===== config.mk =====
export PLATFORM = ihp-sg13g2
export DESIGN_NAME = serial_subtractor
export DESIGN_NICKNAME = d
export VERILOG_FILES = /design/src/rtl/serial_sub_pkg.sv /design/src/rtl/full_subtractor.sv /design/src/rtl/serial_subtractor.sv
export SDC_FILE = /design/constraint.sdc
export NUM_CORES = 1
export LEC_CHECK = 0
export BUFFER_PORTS_ARGS = -buffer_cell sg13g2_buf_2
export CAP_MARGIN = 20
export CORE_ASPECT_RATIO = 0.7
export CORE_MARGIN = 24
export CORE_UTILIZATION = 35
export CTS_BUF_LIST = sg13g2_buf_8
export DETAILED_ROUTE_END_ITERATION = 10
export HOLD_SLACK_MARGIN = 0.03
export SLEW_MARGIN = 20
export SYNTH_ARGS = -nofsm -noshare
export SYNTH_HDL_FRONTEND = slang
export SYNTH_HIERARCHICAL = 1
export SYNTH_SLANG_ARGS = --single-unit

===== constraint.sdc =====
create_clock -name clk -period 1.3 [get_ports clk]
set_clock_uncertainty 0.15 [all_clocks]
set_input_delay 0 -clock clk [delete_from_list [all_inputs] [get_ports clk]]
set_output_delay 0 -clock clk [all_outputs]
set_load 0.05 [all_outputs]

===== src/rtl/serial_sub_pkg.sv =====
// Shared definitions for the bit-serial subtractor: FSM state encoding and
// the default operand width.
package serial_sub_pkg;

  typedef enum logic [1:0] {
    IDLE = 2'd0,
    RUN  = 2'd1,
    DONE = 2'd2
  } state_t;

  localparam int SUB_DEFAULT_WIDTH = 8;

endpackage


===== src/rtl/full_subtractor.sv =====
// One-bit full subtractor: d = x - y - bi, with bo the borrow out of this bit.
module full_subtractor (
  input  logic x,
  input  logic y,
  input  logic bi,
  output logic d,
  output logic bo
);

  assign d  = x ^ y ^ bi;
  assign bo = (~x & y) | (~(x ^ y) & bi);

endmodule


===== src/rtl/serial_subtractor.sv =====
// Bit-serial subtractor, LSB first, one bit per clock through a single full subtractor.
// Define SERIAL_SUB_OVF_EN to add the signed-overflow output ovf.
module serial_subtractor
  import serial_sub_pkg::*;
#(
  parameter int DATA_WIDTH = SUB_DEFAULT_WIDTH
) (
  input  logic                  clk,
  input  logic                  rst,
  input  logic                  start,
  input  logic [DATA_WIDTH-1:0] a,
  input  logic [DATA_WIDTH-1:0] b,
  input  logic                  bin,
  output logic                  busy,
  output logic                  done,
  output logic [DATA_WIDTH-1:0] diff,
`ifdef SERIAL_SUB_OVF_EN
  output logic                  ovf,
`endif
  output logic                  bout
);

  // Counter is wide enough to hold DATA_WIDTH itself, so it cannot wrap mid-operation.
  localparam int CNT_W = $clog2(DATA_WIDTH + 1);

  state_t state_q, state_d;

  logic [DATA_WIDTH-1:0] a_q, a_d;
  logic [DATA_WIDTH-1:0] b_q, b_d;
  logic [DATA_WIDTH-1:0] sh_q, sh_d;
  logic [DATA_WIDTH-1:0] diff_q, diff_d;
  logic [CNT_W-1:0]      cnt_q, cnt_d;
  logic                  brw_q, brw_d;
  logic                  bout_q, bout_d;
`ifdef SERIAL_SUB_OVF_EN
  logic                  ovf_q, ovf_d;
`endif

  logic fs_d;
  logic fs_bo;
  logic load;
  logic last_bit;

  assign load     = (state_q != RUN) && start;
  assign last_bit = (state_q == RUN) && (cnt_q == CNT_W'(DATA_WIDTH - 1));

  full_subtractor u_fs (
    .x  (a_q[0]),
    .y  (b_q[0]),
    .bi (brw_q),
    .d  (fs_d),
    .bo (fs_bo)
  );

  // State register
  always_ff @(posedge clk) begin
    if (rst) begin
      state_q <= IDLE;
    end else begin
      state_q <= state_d;
    end
  end

  // Next-state logic
  always_comb begin
    state_d = state_q;
    unique case (state_q)
      IDLE: begin
        if (start) state_d = RUN;
      end
      RUN: begin
        if (last_bit) state_d = DONE;
      end
      DONE: begin
        state_d = start ? RUN : IDLE;
      end
      default: state_d = IDLE;
    endcase
  end

  // FSM outputs
  always_comb begin
    busy = (state_q == RUN);
    done = (state_q == DONE);
  end

  // Datapath next-state: operands shift right, result bits enter at the MSB.
  always_comb begin
    a_d    = a_q;
    b_d    = b_q;
    sh_d   = sh_q;
    cnt_d  = cnt_q;
    brw_d  = brw_q;
    diff_d = diff_q;
    bout_d = bout_q;
`ifdef SERIAL_SUB_OVF_EN
    ovf_d  = ovf_q;
`endif
    if (load) begin
      a_d   = a;
      b_d   = b;
      brw_d = bin;
      cnt_d = '0;
    end else if (state_q == RUN) begin
      a_d   = a_q >> 1;
      b_d   = b_q >> 1;
      brw_d = fs_bo;
      sh_d  = {fs_d, sh_q[DATA_WIDTH-1:1]};
      cnt_d = cnt_q + CNT_W'(1);
      if (last_bit) begin
        diff_d = {fs_d, sh_q[DATA_WIDTH-1:1]};
        bout_d = fs_bo;
`ifdef SERIAL_SUB_OVF_EN
        // On the last bit a_q[0]/b_q[0] are the operand sign bits.
        ovf_d  = (a_q[0] ^ b_q[0]) & (fs_d ^ a_q[0]);
`endif
      end
    end
  end

  always_ff @(posedge clk) begin
    if (rst) begin
      a_q    <= '0;
      b_q    <= '0;
      sh_q   <= '0;
      cnt_q  <= '0;
      brw_q  <= 1'b0;
      diff_q <= '0;
      bout_q <= 1'b0;
`ifdef SERIAL_SUB_OVF_EN
      ovf_q  <= 1'b0;
`endif
    end else begin
      a_q    <= a_d;
      b_q    <= b_d;
      sh_q   <= sh_d;
      cnt_q  <= cnt_d;
      brw_q  <= brw_d;
      diff_q <= diff_d;
      bout_q <= bout_d;
`ifdef SERIAL_SUB_OVF_EN
      ovf_q  <= ovf_d;
`endif
    end
  end

  assign diff = diff_q;
  assign bout = bout_q;
`ifdef SERIAL_SUB_OVF_EN
  assign ovf  = ovf_q;
`endif

endmodule


===== ihp-sg13g2_excerpts/config.mk =====
# From ihp-sg13g2/config.mk (excerpt)
# A value set with ?= is a default, which the design's own settings replace.
export DONT_USE_CELLS += \
sg13g2_lgcp_1 \
sg13g2_sighold \
sg13g2_slgcp_1 \
sg13g2_dfrbp_2
export IO_PLACER_V ?= Metal2
export IO_PLACER_H ?= Metal3
export MIN_ROUTING_LAYER    ?= Metal2
export MAX_ROUTING_LAYER    ?= Metal5

===== ihp-sg13g2_excerpts/tech.lef =====
# From ihp-sg13g2/lef/sg13g2_tech.lef (excerpt)
LAYER Metal1
  TYPE ROUTING ;
  DIRECTION HORIZONTAL ;
  PITCH 0.42 ;
  WIDTH 0.16 ;
END Metal1
LAYER Metal2
  TYPE ROUTING ;
  DIRECTION VERTICAL ;
  PITCH 0.48 ;
  WIDTH 0.20 ;
END Metal2
LAYER Metal3
  TYPE ROUTING ;
  DIRECTION HORIZONTAL ;
  PITCH 0.42 ;
  WIDTH 0.20 ;
END Metal3
LAYER Metal4
  TYPE ROUTING ;
  DIRECTION VERTICAL ;
  PITCH 0.48 ;
  WIDTH 0.20 ;
END Metal4
LAYER Metal5
  TYPE ROUTING ;
  DIRECTION HORIZONTAL ;
  PITCH 0.42 ;
  WIDTH 0.20 ;
END Metal5
# From ihp-sg13g2/lef/sg13g2_stdcell.lef (excerpt)
SITE CoreSite
  CLASS CORE ;
  SIZE 0.48 BY 3.78 ;
END CoreSite

===== ihp-sg13g2_excerpts/setRC.tcl =====
# From ihp-sg13g2/setRC.tcl (excerpt)
# kohm/um and pF/um, for estimates until the routed wires are extracted.
set_layer_rc -layer Metal2 -resistance 2.53519E-03 -capacitance 1.69121E-04
set_layer_rc -layer Metal3 -resistance 1.54329E-03 -capacitance 1.82832E-04
set_layer_rc -layer Metal4 -resistance 6.31424E-04 -capacitance 1.66454E-04
set_layer_rc -layer Metal5 -resistance 6.84051E-04 -capacitance 8.57431E-05
set_wire_rc -signal -resistance 2.07259E-03 -capacitance 1.73072E-04
set_wire_rc -clock -resistance 2.48603E-03 -capacitance 1.44812E-04

===== ihp-sg13g2_excerpts/cells.lib =====
/* Excerpt of the cell library that the flow read, with its values unchanged. It holds, for a
   selection of cell families, the type with the most instances after synthesis (run 1). It also
   covers part of the worst setup path after synthesis (run 1). Delay tables are given for some arcs
   of that path, cut to the rows and columns near its slews and loads. Where several tables fit an
   arc's edges, the slowest sets its delay; tables that set no delay on this path are left out.
   Everything else is left out. */
/* ihp-sg13g2/lib/sg13g2_stdcell_typ_1p20V_25C.lib */
library (sg13g2_stdcell_typ_1p20V_25C) {
  delay_model : table_lookup;
  capacitive_load_unit (1,pf);
  leakage_power_unit : "1pW";
  time_unit : "1ns";
  voltage_unit : "1V";
  input_threshold_pct_fall : 50;
  input_threshold_pct_rise : 50;
  nom_temperature : 25;
  nom_voltage : 1.2;
  output_threshold_pct_fall : 50;
  output_threshold_pct_rise : 50;
  slew_lower_threshold_pct_fall : 20;
  slew_lower_threshold_pct_rise : 20;
  slew_upper_threshold_pct_fall : 80;
  slew_upper_threshold_pct_rise : 80;
  operating_conditions (sg13g2_stdcell_typ_1p20V_25C) {
    process : 1;
    temperature : 25;
    voltage : 1.2;
  }
  lu_table_template (TIMING_DELAY_7x7ds1) {
    variable_1 : input_net_transition;
    variable_2 : total_output_net_capacitance;
  }
  cell (sg13g2_buf_8) {
    area : 23.5872;
    pin (X) {
      direction : "output";
      function : "A";
      max_capacitance : 2.4;
      timing () {
        related_pin : "A";
        timing_sense : positive_unate;
        timing_type : combinational;
        cell_rise (TIMING_DELAY_7x7ds1) {
          index_1 ("0.0966, 0.174");
          index_2 ("0.001, 0.1872, 0.312");
          values ( \
            "0.0936785, 0.167695, 0.211413", \
            "0.118276, 0.194256, 0.23788" \
          );
        }
      }
    }
    pin (A) {
      direction : "input";
      capacitance : 0.00856578;
    }
  }
  cell (sg13g2_dfrbpq_1) {
    area : 48.9888;
    cell_leakage_power : 510.516;
    pin (Q) {
      direction : "output";
      function : "IQ";
      max_capacitance : 0.3;
      timing () {
        related_pin : "CLK";
        timing_sense : non_unate;
        timing_type : rising_edge;
        cell_rise (TIMING_DELAY_7x7ds1) {
          index_1 ("0.0186, 0.0966, 0.174");
          index_2 ("0.001, 0.0234");
          values ( \
            "0.156312, 0.221556", \
            "0.193883, 0.259702", \
            "0.219552, 0.28525" \
          );
        }
      }
    }
    pin (CLK) {
      direction : "input";
      capacitance : 0.00276968;
    }
    pin (D) {
      direction : "input";
      capacitance : 0.00141962;
    }
    pin (RESET_B) {
      direction : "input";
      capacitance : 0.00508666;
    }
    ff (IQ,IQN) {
      clear : "RESET_B'";
      clocked_on : "CLK";
      next_state : "D";
    }
  }
  cell (sg13g2_mux2_1) {
    area : 18.144;
    cell_leakage_power : 246.339;
    pin (X) {
      direction : "output";
      function : "(!S*A0)+(S*A1)";
      max_capacitance : 0.3;
      timing () {
        related_pin : "S";
        timing_sense : negative_unate;
        timing_type : combinational;
        when : "(A0 * !A1)";
        cell_fall (TIMING_DELAY_7x7ds1) {
          index_1 ("0.0186, 0.0966");
          index_2 ("0.001, 0.0234");
          values ( \
            "0.138607, 0.204684", \
            "0.171992, 0.237997" \
          );
        }
      }
    }
    pin (A0) {
      direction : "input";
      capacitance : 0.00278055;
    }
    pin (A1) {
      direction : "input";
      capacitance : 0.00288461;
    }
    pin (S) {
      direction : "input";
      capacitance : 0.00505031;
    }
  }
  cell (sg13g2_nand2_1) {
    area : 7.2576;
    cell_leakage_power : 81.2456;
    pin (Y) {
      direction : "output";
      function : "!(A*B)";
      max_capacitance : 0.3;
    }
    pin (A) {
      direction : "input";
      capacitance : 0.00288593;
    }
    pin (B) {
      direction : "input";
      capacitance : 0.00297812;
    }
  }
  cell (sg13g2_nand3_1) {
    area : 9.072;
    pin (Y) {
      direction : "output";
      function : "!(A*B*C)";
      max_capacitance : 0.3;
      timing () {
        related_pin : "A";
        timing_sense : negative_unate;
        timing_type : combinational;
        cell_fall (TIMING_DELAY_7x7ds1) {
          index_1 ("0.0186, 0.0966, 0.174");
          index_2 ("0.001, 0.0234");
          values ( \
            "0.0439296, 0.180243", \
            "0.0694206, 0.217081", \
            "0.0856332, 0.252329" \
          );
        }
      }
    }
    pin (A) {
      direction : "input";
      capacitance : 0.00287977;
    }
    pin (B) {
      direction : "input";
      capacitance : 0.00300949;
    }
    pin (C) {
      direction : "input";
      capacitance : 0.00297917;
    }
  }
  cell (sg13g2_nor2_1) {
    area : 7.2576;
    cell_leakage_power : 82.9235;
    pin (Y) {
      direction : "output";
      function : "!(A+B)";
      max_capacitance : 0.3;
    }
    pin (A) {
      direction : "input";
      capacitance : 0.00304068;
    }
    pin (B) {
      direction : "input";
      capacitance : 0.00291906;
    }
  }
  cell (sg13g2_nor3_2) {
    area : 16.3296;
    pin (Y) {
      direction : "output";
      function : "!(A+B+C)";
      max_capacitance : 0.6;
      timing () {
        related_pin : "C";
        timing_sense : negative_unate;
        timing_type : combinational;
        cell_rise (TIMING_DELAY_7x7ds1) {
          index_1 ("0.0966, 0.174");
          index_2 ("0.001, 0.0468");
          values ( \
            "0.0695274, 0.282839", \
            "0.0837911, 0.313448" \
          );
        }
      }
    }
    pin (A) {
      direction : "input";
      capacitance : 0.00575969;
    }
    pin (B) {
      direction : "input";
      capacitance : 0.0057518;
    }
    pin (C) {
      direction : "input";
      capacitance : 0.00557185;
    }
  }
}

======== Use of the excerpt's cells after synthesis (run 1) ========
instances and area
  library cell      count  total area (µm²)
  dfrbpq_1          39     1910.6
  nor2_1            31     225.0
  mux2_1            24     435.5
  nand2_1           16     116.1
  nand3_1           3      27.2
  buf_8             1      23.6
  nor3_2            1      16.3
  other types (16)  86     834.6
  all cells         201    3588.9

======== Worst setup path after synthesis (run 1), arc by arc ========
OpenSTA, ideal clock, no wires.
start of the path
  kind .................................... reg-to-reg
  clock arrival at the launching flip-flop .. 0.0000 ns
arcs
  library cell  timing arc  edge in and out  slew at the input (ns)  fanout  load capacitance (pF)  cell delay (ns)  arrival at the output (ns)
  dfrbpq_1      CLK to Q    rise to rise     0.0000                  6       0.0165                 0.1925           0.1925
  nand3_1       A to Y      rise to fall     0.0767                  4       0.0137                 0.1452           0.3377
  nor3_2        C to Y      fall to rise     0.1403                  1       0.0087                 0.1150           0.4527
  buf_8         A to X      rise to rise     0.1075                  9       0.0459                 0.1150           0.5678
  mux2_1        S to X      rise to fall     0.0396                  1       0.0014                 0.1489           0.7166
at the end point
  arrival ................................. 0.7166 ns
  required time ........................... 1.0282 ns
  slack ................................... 0.3116 ns

==> results of run 1 <==
## power by group through the flow
stage / sequential [µW] / combinational (µW) / clock, µW
global route: 1720 / 281 / 897
detailed placement: 1730 / 207 / 0
floorplan: 1720 / 163 / 0
finish: 1720 / 250 / 819
global placement: 1730 / 203 / 0
CTS: 1720 / 249 / 849
## kinds of logic after synthesis
kind of cell | after synthesis | synth area share [%]
other | 1 | 0.2022
muxes | 24 | 12.13
AOI/OAI and AO/OA | 17 | 4.398
and+or+nand+nor | 100 | 23.61
DFF | 39 | 53.24
xor gates and xnor gates | 3 | 1.213
buffers and inverters | 17 | 5.207
## final cells by class
class	instances	area, µm²
repair buffers	73	792.9
inverters	2	12.70
flip-flops and latches	39	1911
fillers	562	4901
clock inverters	1	5.443
clock buffers	9	212.3
tie cells	39	283.0
multi-input cells	144	1484
## per-layer routing
metal	part of all wire, %	vias up	track usage [%]
Metal5	0	-	0
Metal4	0.048	0	0
Metal3	46	2	6.993
Metal1	-	870	-
Metal2	54	620	9.586
## stage by stage
stage	utilization, %	setup slack (ns)
floorplan	-	0.3116
global placement	43.10	0.1881
detailed placement	43.10	0.1569
CTS	48.94	0.07904
global route	48.96	0.03626
finish	48.96	0.08701
## what timing repair did
item | 4_1_cts | 5_1_grt
endpoints found under the hold margin | 23 | 0
gates resized for setup | 0 | 1
hold buffers | 21 | 0
setup buffers | 0 | 0
setup endpoints to repair | 0 | 1
## cells in the mapped netlist, drive strengths merged, types with 3 or more instances
master,instances
a21oi,13
buf,15
dfrbpq,39
mux2,24
nand2,16
nand2b,4
nand3,3
nand3b,3
nor2,31
nor2b,24
nor3,18
o21ai,3
## sequential cells by signal (all words and copies together) (netlist names)
name / flops
diff: 8
sh_q: 7
state_q: 2
cnt_q: 4
bout: 1
b_q: 8
brw_q: 1
a_q: 8
## worst max path at each step
stage,from,endpoint,slack [ns],cells after the start
floorplan,cnt_q[0]$_SDFFE_PP0P_,bout$_SDFFE_PP0P_,0.31,4
global placement,state_q[1]$_SDFFE_PP0P_,b_q[5]$_SDFFE_PP0P_,0.19,5
detailed placement,state_q[1]$_SDFFE_PP0P_,a_q[4]$_SDFFE_PP0P_,0.16,5
CTS,state_q[0]$_SDFFE_PP0P_,busy,0.08,5
global route,state_q[0]$_SDFFE_PP0P_,busy,0.04,5
finish,start,b_q[4]$_SDFFE_PP0P_,0.09,6
## critical path, delay by kind of cell
kind,cells,cell delay (ns)
buf+inv,3,0.84
mux,1,0.17
simple gates,2,0.10
==> summary.json, run 1 <==
{
  "vdd.ir_drop.worst_v": 0.006620,
  "timing.hold.ws_ns": 0.1555,
  "drt_iter0_drc": 35,
  "worstPathMaxFanout": 5,
  "worst_path_most_repeated_cell": "sg13g2_dlygate4sd3_1",
  "ys.warnings.count": 4,
  "synth_largest_area_cell": "sg13g2_dfrbpq_1",
  "reg2reg_launch_point": "state_q[1]$_SDFFE_PP0P_",
  "synth_sequential_area_ratio_pct": 53.24,
  "gp_congestion": 0.4955,
  "numPortBuffers": 30,
  "p_comb_share_pct": 9.0,
  "wl_metal2_mm": 3.347,
  "worst_skew_pair.late_latency_ns": 0.17,
  "worstMarginPinSlew_ns": 0.2259,
  "period_share_pct": 93.31,
  "run_status": "complete, no violations",
  "rr_endpoint": "a_q[4]$_SDFFE_PP0P_",
  "worst_hold_path_type": "reg -> reg",
  "critPathSlowestCell": "sg13g2_dlygate4sd3_1",
  "viasPerCell": 4.860,
  "post_route_cells_drive_above_1_share_pct": 14.33,
  "core_area_um2": 9602,
  "hold_path_depth": 2,
  "cellInternalPower_uw": 2339,
  "p_sw_uw": 449.7,
  "path_clk_slew_ns": 0.03,
  "floorplan.rows": 21,
  "hold_path_startpoint": "sh_q[7]$_SDFFE_PP0P_",
  "synthToLayoutAreaGrowth_pct": 30.99,
  "die_width_um": 169.0,
  "synth_top_flop_cell": "sg13g2_dfrbpq_1",
  "dpl_cell_area_um2": 4139,
  "htreeDepth": 3,
  "finalHoldViolCount": 0,
  "worstPathRequired_ns": 1.20,
  "grt_max_degree": 9,
  "pin_count": 31,
  "cts-buffers-inserted": 9,
  "fanout_violations": 0,
  "worstHoldEndpoint": "sh_q[6]$_SDFFE_PP0P_",
  "final_critical_period_ns": 1.213,
  "setup_total_negative_slack_ns": 0,
  "setup.worst_path.start_class": "primary input",
  "timing.setup.critical_path_class": "in -> reg",
  "route.detailed.wl_per_inst_um": 20.18,
  "floorplan.initialDensity_pct": 37.38,
  "nets": 328,
  "yosysUniqueCellTypes": 23,
  "drt_wl_total_mm": 6.195,
  "crit_path_cell_trace": "dlygate4sd3_1 > buf_2 > mux2_1 > dlygate4sd3_1 > nor2_1 > nor3_1",
  "sequentialPowerShare_pct": 61.6,
  "static-leakage-power_uw": 0.3331,
  "setup-violations-final": 0,
  "ys_ff_latch": 39,
  "synth.area.top_cells": "sg13g2_dfrbpq_1, sg13g2_mux2_1, sg13g2_nor2_1",
  "globalRouteOverflowTotal": 0,
  "die_outline_area_um2": 22430,
  "drv.max_cap_violation_count": 0,
  "stdcell_count": 307,
  "critical_path.max_stage_delay_ns": 0.39,
  "power.clock.fraction_pct": 29.4,
  "cp.arrival_ns": 1.11,
  "final_cell_mix": "sg13g2_dfrbpq_1, sg13g2_tiehi, sg13g2_nor2_1, sg13g2_buf_2",
  "number_of_clock_sinks_seen_by_cts": 39,
  "num_antenna_cells": 0,
  "routed-wl-metal3_mm": 2.844,
  "wire_length_of_the_first_global_routing_pass_mm": 10.12,
  "max_slew_margin_pct": 90.99,
  "clock.fmax_ghz": 0.8244,
  "power.total_uw": 2789,
  "worstRegToRegCells": 5,
  "syn_area_per_cell_um2": 17.86,
  "num_vias": 1492,
  "switching_share_pct": 16.12,
  "initial_antenna_violation_count": 0,
  "instance_count_of_the_mapped_netlist": 201,
  "power_density_nw_per_um2": 593.3,
  "clock_tree_from_tritoncts": "done",
  "rsz0062_at_grt": "no",
  "cts.path.max_buffers": 2,
  "floorplan.die.height_um": 132.7,
  "ff2ff_setup_slack_ns": 0.16,
  "critical_path_capture_point_type": "register",
  "num_tap_cells": 0,
  "postLayoutCellArea_um2": 4701,
  "place_inst": 276,
  "route.detailed.drc": 0,
  "postRouteAntennaNets": 0,
  "final-max-slew-violation-count": 0,
  "ctsRootBufferMaster": "sg13g2_buf_8",
  "vias_in_the_first_global_route": 1684,
  "dpl.hpwl_mm": 4.592,
  "synth_top_cell_area_share_pct": 53.24,
  "mappedNetlistArea_um2": 3589,
  "routed-wl-metal4_um": 3,
  "grtUsageTotal_pct": 4.076,
  "detailedRoute.firstPassIterationCount": 4
}
Note: power is estimated with default switching activity, not from simulation.
==> run 2: changes to the inputs <==
CORE_ASPECT_RATIO = 0.8   (was 0.7)
SKIP_CTS_REPAIR_TIMING = 1   (was not set)
SYNTH_HIERARCHICAL = not set   (was 1)
==> summary.json, run 2 <==
{
  "run_status": "complete, no violations",
  "sequentialPowerShare_pct": 62.1,
  "postRouteAntennaNets": 0,
  "timing.setup.critical_path_class": "reg -> out",
  "drt_wl_total_mm": 6.000,
  "final-max-slew-violation-count": 0,
  "number_of_clock_sinks_seen_by_cts": 39,
  "power_density_nw_per_um2": 608.8,
  "power.clock.fraction_pct": 29.5,
  "setup.worst_path.start_class": "register",
  "switching_share_pct": 15.80,
  "period_share_pct": 89.78,
  "synth.area.top_cells": "sg13g2_dfrbpq_1, sg13g2_mux2_1, sg13g2_nor2_1",
  "post_route_cells_drive_above_1_share_pct": 15.67,
  "htreeDepth": 3,
  "post-synth-top-count-cell": "sg13g2_dfrbpq_1",
  "floorplan.rows": 22,
  "cts-buffers-inserted": 9,
  "cp.arrival_ns": 1.02,
  "cts.path.max_buffers": 2,
  "path_clk_slew_ns": 0.03,
  "route.detailed.wl_per_inst_um": 20.00,
  "setup_total_negative_slack_ns": 0,
  "place_worst_setup_slack_ns": 0.1389,
  "rsz0062_at_grt": "no",
  "max_slew_margin_pct": 93.00,
  "num_vias": 1500,
  "worst_hold_path_type": "reg -> reg",
  "ys.warnings.count": 1,
  "worst_skew_pair.late_latency_ns": 0.17,
  "synth_sequential_area_ratio_pct": 55.51,
  "mappedNetlistArea_um2": 3442,
  "worstPathMaxFanout": 7,
  "gp_congestion": 0.4569,
  "viasPerCell": 5.000,
  "most_used_standard_cells_in_the_synthesized_netlist": "sg13g2_dfrbpq_1, sg13g2_nor2_1, sg13g2_nand2_1",
  "critPathSlowestCell": "sg13g2_dfrbpq_1",
  "fanout_violations": 0,
  "critical_path.max_stage_delay_ns": 0.19,
  "initial_antenna_violation_count": 0,
  "drv.max_cap_violation_count": 0,
  "globalRouteOverflowTotal": 0,
  "setup-violations-final": 0,
  "die_width_um": 158.9,
  "critical_path_capture_point_type": "output pin",
  "core_area_um2": 9181,
  "num_tap_cells": 0,
  "dpl_cell_area_um2": 4004,
  "worstPathRequired_ns": 1.15,
  "drt_iter0_drc": 66,
  "worstMarginPinSlew_ns": 0.1756,
  "final_critical_path_setup_slack_ns": 0.1329,
  "fillerInstances": 532,
  "final_cell_mix": "sg13g2_dfrbpq_1, sg13g2_tiehi, sg13g2_nor2_1",
  "power.total_uw": 2759,
  "syn_area_per_cell_um2": 17.38,
  "floorplan.initialDensity_pct": 37.49,
  "final_critical_period_ns": 1.167,
  "ys_ff_latch": 39,
  "numPortBuffers": 30,
  "ctsRootBufferMaster": "sg13g2_buf_8",
  "nets": 321,
  "vias_in_the_first_global_route": 1470,
  "wire_length_of_the_first_global_routing_pass_mm": 9.079,
  "grtUsageTotal_pct": 3.835,
  "cellInternalPower_uw": 2323,
  "instance_count_of_the_mapped_netlist": 198,
  "timing.hold.ws_ns": 0.1452,
  "crit_path_cell_trace": "nand2b_1 > inv_1 > buf_1 > buf_2",
  "clock_tree_from_tritoncts": "done",
  "grt_max_degree": 9,
  "synth_top_cell_area_share_pct": 55.51,
  "pin_count": 31,
  "dpl.hpwl_mm": 4.642,
  "finalHoldViolCount": 0,
  "static-leakage-power_uw": 0.3169,
  "yosysUniqueCellTypes": 21,
  "synth_largest_area_cell": "sg13g2_dfrbpq_1",
  "vdd.ir_drop.worst_v": 0.009161,
  "floorplan.die.height_um": 136.7,
  "synth_top_flop_cell": "sg13g2_dfrbpq_1",
  "die_outline_area_um2": 21720,
  "route.detailed.drc": 0,
  "p_comb_share_pct": 8.4,
  "detailedRoute.firstPassIterationCount": 4,
  "p_sw_uw": 436.0,
  "postLayoutCellArea_um2": 4532,
  "clock.fmax_ghz": 0.8568,
  "num_antenna_cells": 0,
  "synthToLayoutAreaGrowth_pct": 31.68
}
[run 2: cell count changes after synthesis, sizes merged, moves of 2 or more]
cell | before | now
nand3 | 3 | 1
nand2 | 16 | 32
and2 | 0 | 2
nor2 | 31 | 34
mux2 | 24 | 15
nor2b | 24 | 5
a21oi | 13 | 23
[run 2: cells by family after synthesis]
family          count (synthesis)  share of synthesized area, %
simple gates                   98                         23.14
flops                          39                         55.51
compound gates                 27                         7.116
mux                            15                         7.907
buf+inv                        15                         4.850
xor+xnor                        3                         1.265
other cells                     1                        0.2109
[run 2: worst max-delay path: cells and delay by family, from the launching register on]
kind	cells	cell delay (ns)
buffers and inverters	3	0.51
DFF	1	0.19
and+or+nand+nor	1	0.15
[run 2: path summary, 6_finish.rpt]
check                          startpoint              endpoint  slack [ns]  cells after the start
setup reg to reg    cnt_q[0]$_SDFFE_PP0P_  diff[2]$_SDFFE_PP0P_        0.14                      5
hold reg to reg      diff[5]$_SDFFE_PP0P_  diff[5]$_SDFFE_PP0P_        0.15                      2
hold / removal       diff[5]$_SDFFE_PP0P_  diff[5]$_SDFFE_PP0P_        0.15                      2
setup / recovery  state_q[0]$_SDFFE_PP0P_                  busy        0.13                      4
[run 2: area by class of cell]
type | count | area (µm²) | share of cell area [%]
clock inverter | 1 | 5.443 | 0.1201
multi-input combinational | 143 | 1357 | 29.94
clock buffer | 9 | 212.3 | 4.684
inverter | 1 | 5.443 | 0.1201
tie | 39 | 283.0 | 6.245
timing repair buffer | 68 | 758.4 | 16.73
sequential | 39 | 1911 | 42.15
[run 2: power by group through the flow]
stage | sequential, µW | combinational [µW] | clock [µW]
4_1_cts | 1710 | 198 | 836
5_1_grt | 1720 | 260 | 883
6_report | 1710 | 232 | 815
2_1_floorplan | 1720 | 153 | 0
3_3_place_gp | 1720 | 195 | 0
3_5_place_dp | 1730 | 197 | 0
[run 2: routing by layer]
layer	vias to the layer above	routed length [µm]	global-route usage, %
Metal5	-	0	0
Metal4	0	42	0
Metal3	10	2577	6.162
Metal2	637	3381	9.664
Metal1	853	-	-
[run 2: stage by stage]
step	instances	util, %
CTS	281	45.99
global placement	271	43.62
finish	300	49.37
floorplan	236	-
detailed placement	271	43.62
global route	300	49.37
==> run 3: changes to the inputs <==
BUFFER_PORTS_ARGS = -buffer_cell sg13g2_buf_4   (was -buffer_cell sg13g2_buf_2)
==> summary.json, run 3 (synthesis gave the netlist of run 2 again) <==
{
  "run_status": "complete, no violations",
  "rsz0062_at_grt": "no",
  "period_share_pct": 87.82,
  "postLayoutCellArea_um2": 4683,
  "postRouteAntennaNets": 0,
  "worstPathMaxFanout": 8,
  "num_antenna_cells": 0,
  "route.detailed.wl_per_inst_um": 19.49,
  "worstMarginPinSlew_ns": 0.1847,
  "worstPathRequired_ns": 1.20,
  "wl_metal2_mm": 3.404,
  "static-leakage-power_uw": 0.3086,
  "power_density_nw_per_um2": 593.1,
  "synthToLayoutAreaGrowth_pct": 36.06,
  "final_cell_mix": "sg13g2_dfrbpq_1, sg13g2_tiehi, sg13g2_nor2_1",
  "floorplan.die.height_um": 136.7,
  "drv.max_cap_violation_count": 0,
  "floorplan.rows": 22,
  "pin_count": 31,
  "final-max-slew-violation-count": 0,
  "finalHoldViolCount": 0,
  "wire_length_of_the_first_global_routing_pass_mm": 9.338,
  "place_worst_setup_slack_ns": 0.08445,
  "clock.fmax_ghz": 0.8759,
  "worstHoldEndpoint": "a_q[0]$_SDFFE_PP0P_",
  "max_slew_margin_pct": 92.63,
  "setup.worst_path.start_class": "register",
  "post_route_cells_drive_above_1_share_pct": 15.23,
  "drt_iter0_drc": 88,
  "core_area_um2": 9181,
  "vias_in_the_first_global_route": 1554,
  "ff2ff_setup_slack_ns": 0.16,
  "final_critical_period_ns": 1.142,
  "route.detailed.drc": 0,
  "cp.arrival_ns": 1.04,
  "critPathSlowestCell": "sg13g2_or3_2",
  "setup-violations-final": 0,
  "grt_max_degree": 9,
  "cts.path.max_buffers": 2,
  "dpl.hpwl_mm": 4.472,
  "dpl_cell_area_um2": 4146,
  "viasPerCell": 5.010,
  "htreeDepth": 3,
  "drt_wl_total_mm": 5.886,
  "hold_path_startpoint": "start",
  "worst_skew_pair.late_latency_ns": 0.17,
  "critical_path.max_stage_delay_ns": 0.23,
  "critical_path_capture_point_type": "register",
  "ctsRootBufferMaster": "sg13g2_buf_8",
  "crit_path_cell_trace": "nand3_1 > or3_2 > buf_2 > nand2_1 > a21oi_1",
  "gp_congestion": 0.4579,
  "detailedRoute.firstPassIterationCount": 4,
  "hold_path_depth": 4,
  "final_critical_path_setup_slack_ns": 0.1583,
  "initial_antenna_violation_count": 0,
  "fanout_violations": 0,
  "number_of_clock_sinks_seen_by_cts": 39,
  "clock_tree_from_tritoncts": "done",
  "numPortBuffers": 30,
  "worst_hold_path_type": "in -> reg",
  "worstRegToRegCells": 5,
  "cts-buffers-inserted": 9,
  "num_tap_cells": 0,
  "routed-wl-metal4_um": 12,
  "path_clk_slew_ns": 0.03,
  "die_width_um": 158.9,
  "reg2reg_launch_point": "cnt_q[0]$_SDFFE_PP0P_",
  "die_outline_area_um2": 21720,
  "routed-wl-metal3_mm": 2.469,
  "grtUsageTotal_pct": 3.835,
  "floorplan.initialDensity_pct": 37.49,
  "rr_endpoint": "diff[1]$_SDFFE_PP0P_",
  "vdd.ir_drop.worst_v": 0.007713,
  "layout.core_utilization_pct": 51.01,
  "nets": 323,
  "num_vias": 1513,
  "timing.setup.critical_path_class": "reg -> reg",
  "globalRouteOverflowTotal": 0
}
-- run 3: changes by cell type in the layout (fill, tap and decap cells not counted), sizes merged --
cell  previous run  this run
buf             58        60
-- run 3: cell type report --
cell class | instances | area [µm²]
clock buffer | 9 | 212.3
clock inverter | 1 | 5.443
fill | 530 | 4498
inverter | 1 | 7.258
multi-input combinational | 143 | 1363
sequential | 39 | 1911
tie | 39 | 283.0
timing repair buffer | 70 | 901.8
-- run 3: power breakdown --
part           total, µW  switching (µW)  internal, µW
Clock                821             311           510
Combinational        244             111           133
Sequential          1710            20.9          1690
-- run 3: routing by layer --
| layer | up-vias | part of all wire (%) | global-route usage, % |
|---|---|---|---|
| Metal3 | 7 | 42 | 5.879 |
| Metal5 | - | 0 | 0 |
| Metal2 | 650 | 58 | 10.05 |
| Metal4 | 0 | 0.20 | 0 |
| Metal1 | 856 | - | - |
-- run 3: how the worst max path moves through the flow --
| stage | startpoint | to | slack (ns) | cells after the start |
|---|---|---|---|---|
| detailed placement | state_q[0]$_SDFFE_PP0P_ | a_q[3]$_SDFFE_PP0P_ | 0.08 | 5 |
| global route | state_q[1]$_SDFFE_PP0P_ | busy | 0.05 | 5 |
| CTS | state_q[0]$_SDFFE_PP0P_ | busy | -0.05 | 5 |
| floorplan | cnt_q[0]$_SDFFE_PP0P_ | bout$_SDFFE_PP0P_ | 0.30 | 4 |
| finish | cnt_q[0]$_SDFFE_PP0P_ | diff[1]$_SDFFE_PP0P_ | 0.16 | 5 |
| global placement | state_q[1]$_SDFFE_PP0P_ | a_q[4]$_SDFFE_PP0P_ | 0.15 | 5 |
-- run 3: worst max-delay path: cells and delay by family (launching register included) --
kind,cells,cell delay [ns]
simple gates,3,0.46
flops,1,0.22
buf+inv,1,0.13
compound gates,1,0.06
-- run 3: stage by stage --
| stage | hold slack, ns | TNS (ns) | power [µW] | cells |
|---|---|---|---|---|
| after global placement | -0.01285 | 0 | 1929 | 273 |
| after CTS | -0.1918 | -0.04955 | 2753 | 283 |
| final | 0.004839 | 0 | 2777 | 302 |
| after floorplan | -0.02313 | 0 | 1872 | 236 |
| after global routing | 0.03505 | 0 | 2884 | 302 |
| after detailed placement | -0.007513 | 0 | 1931 | 273 |
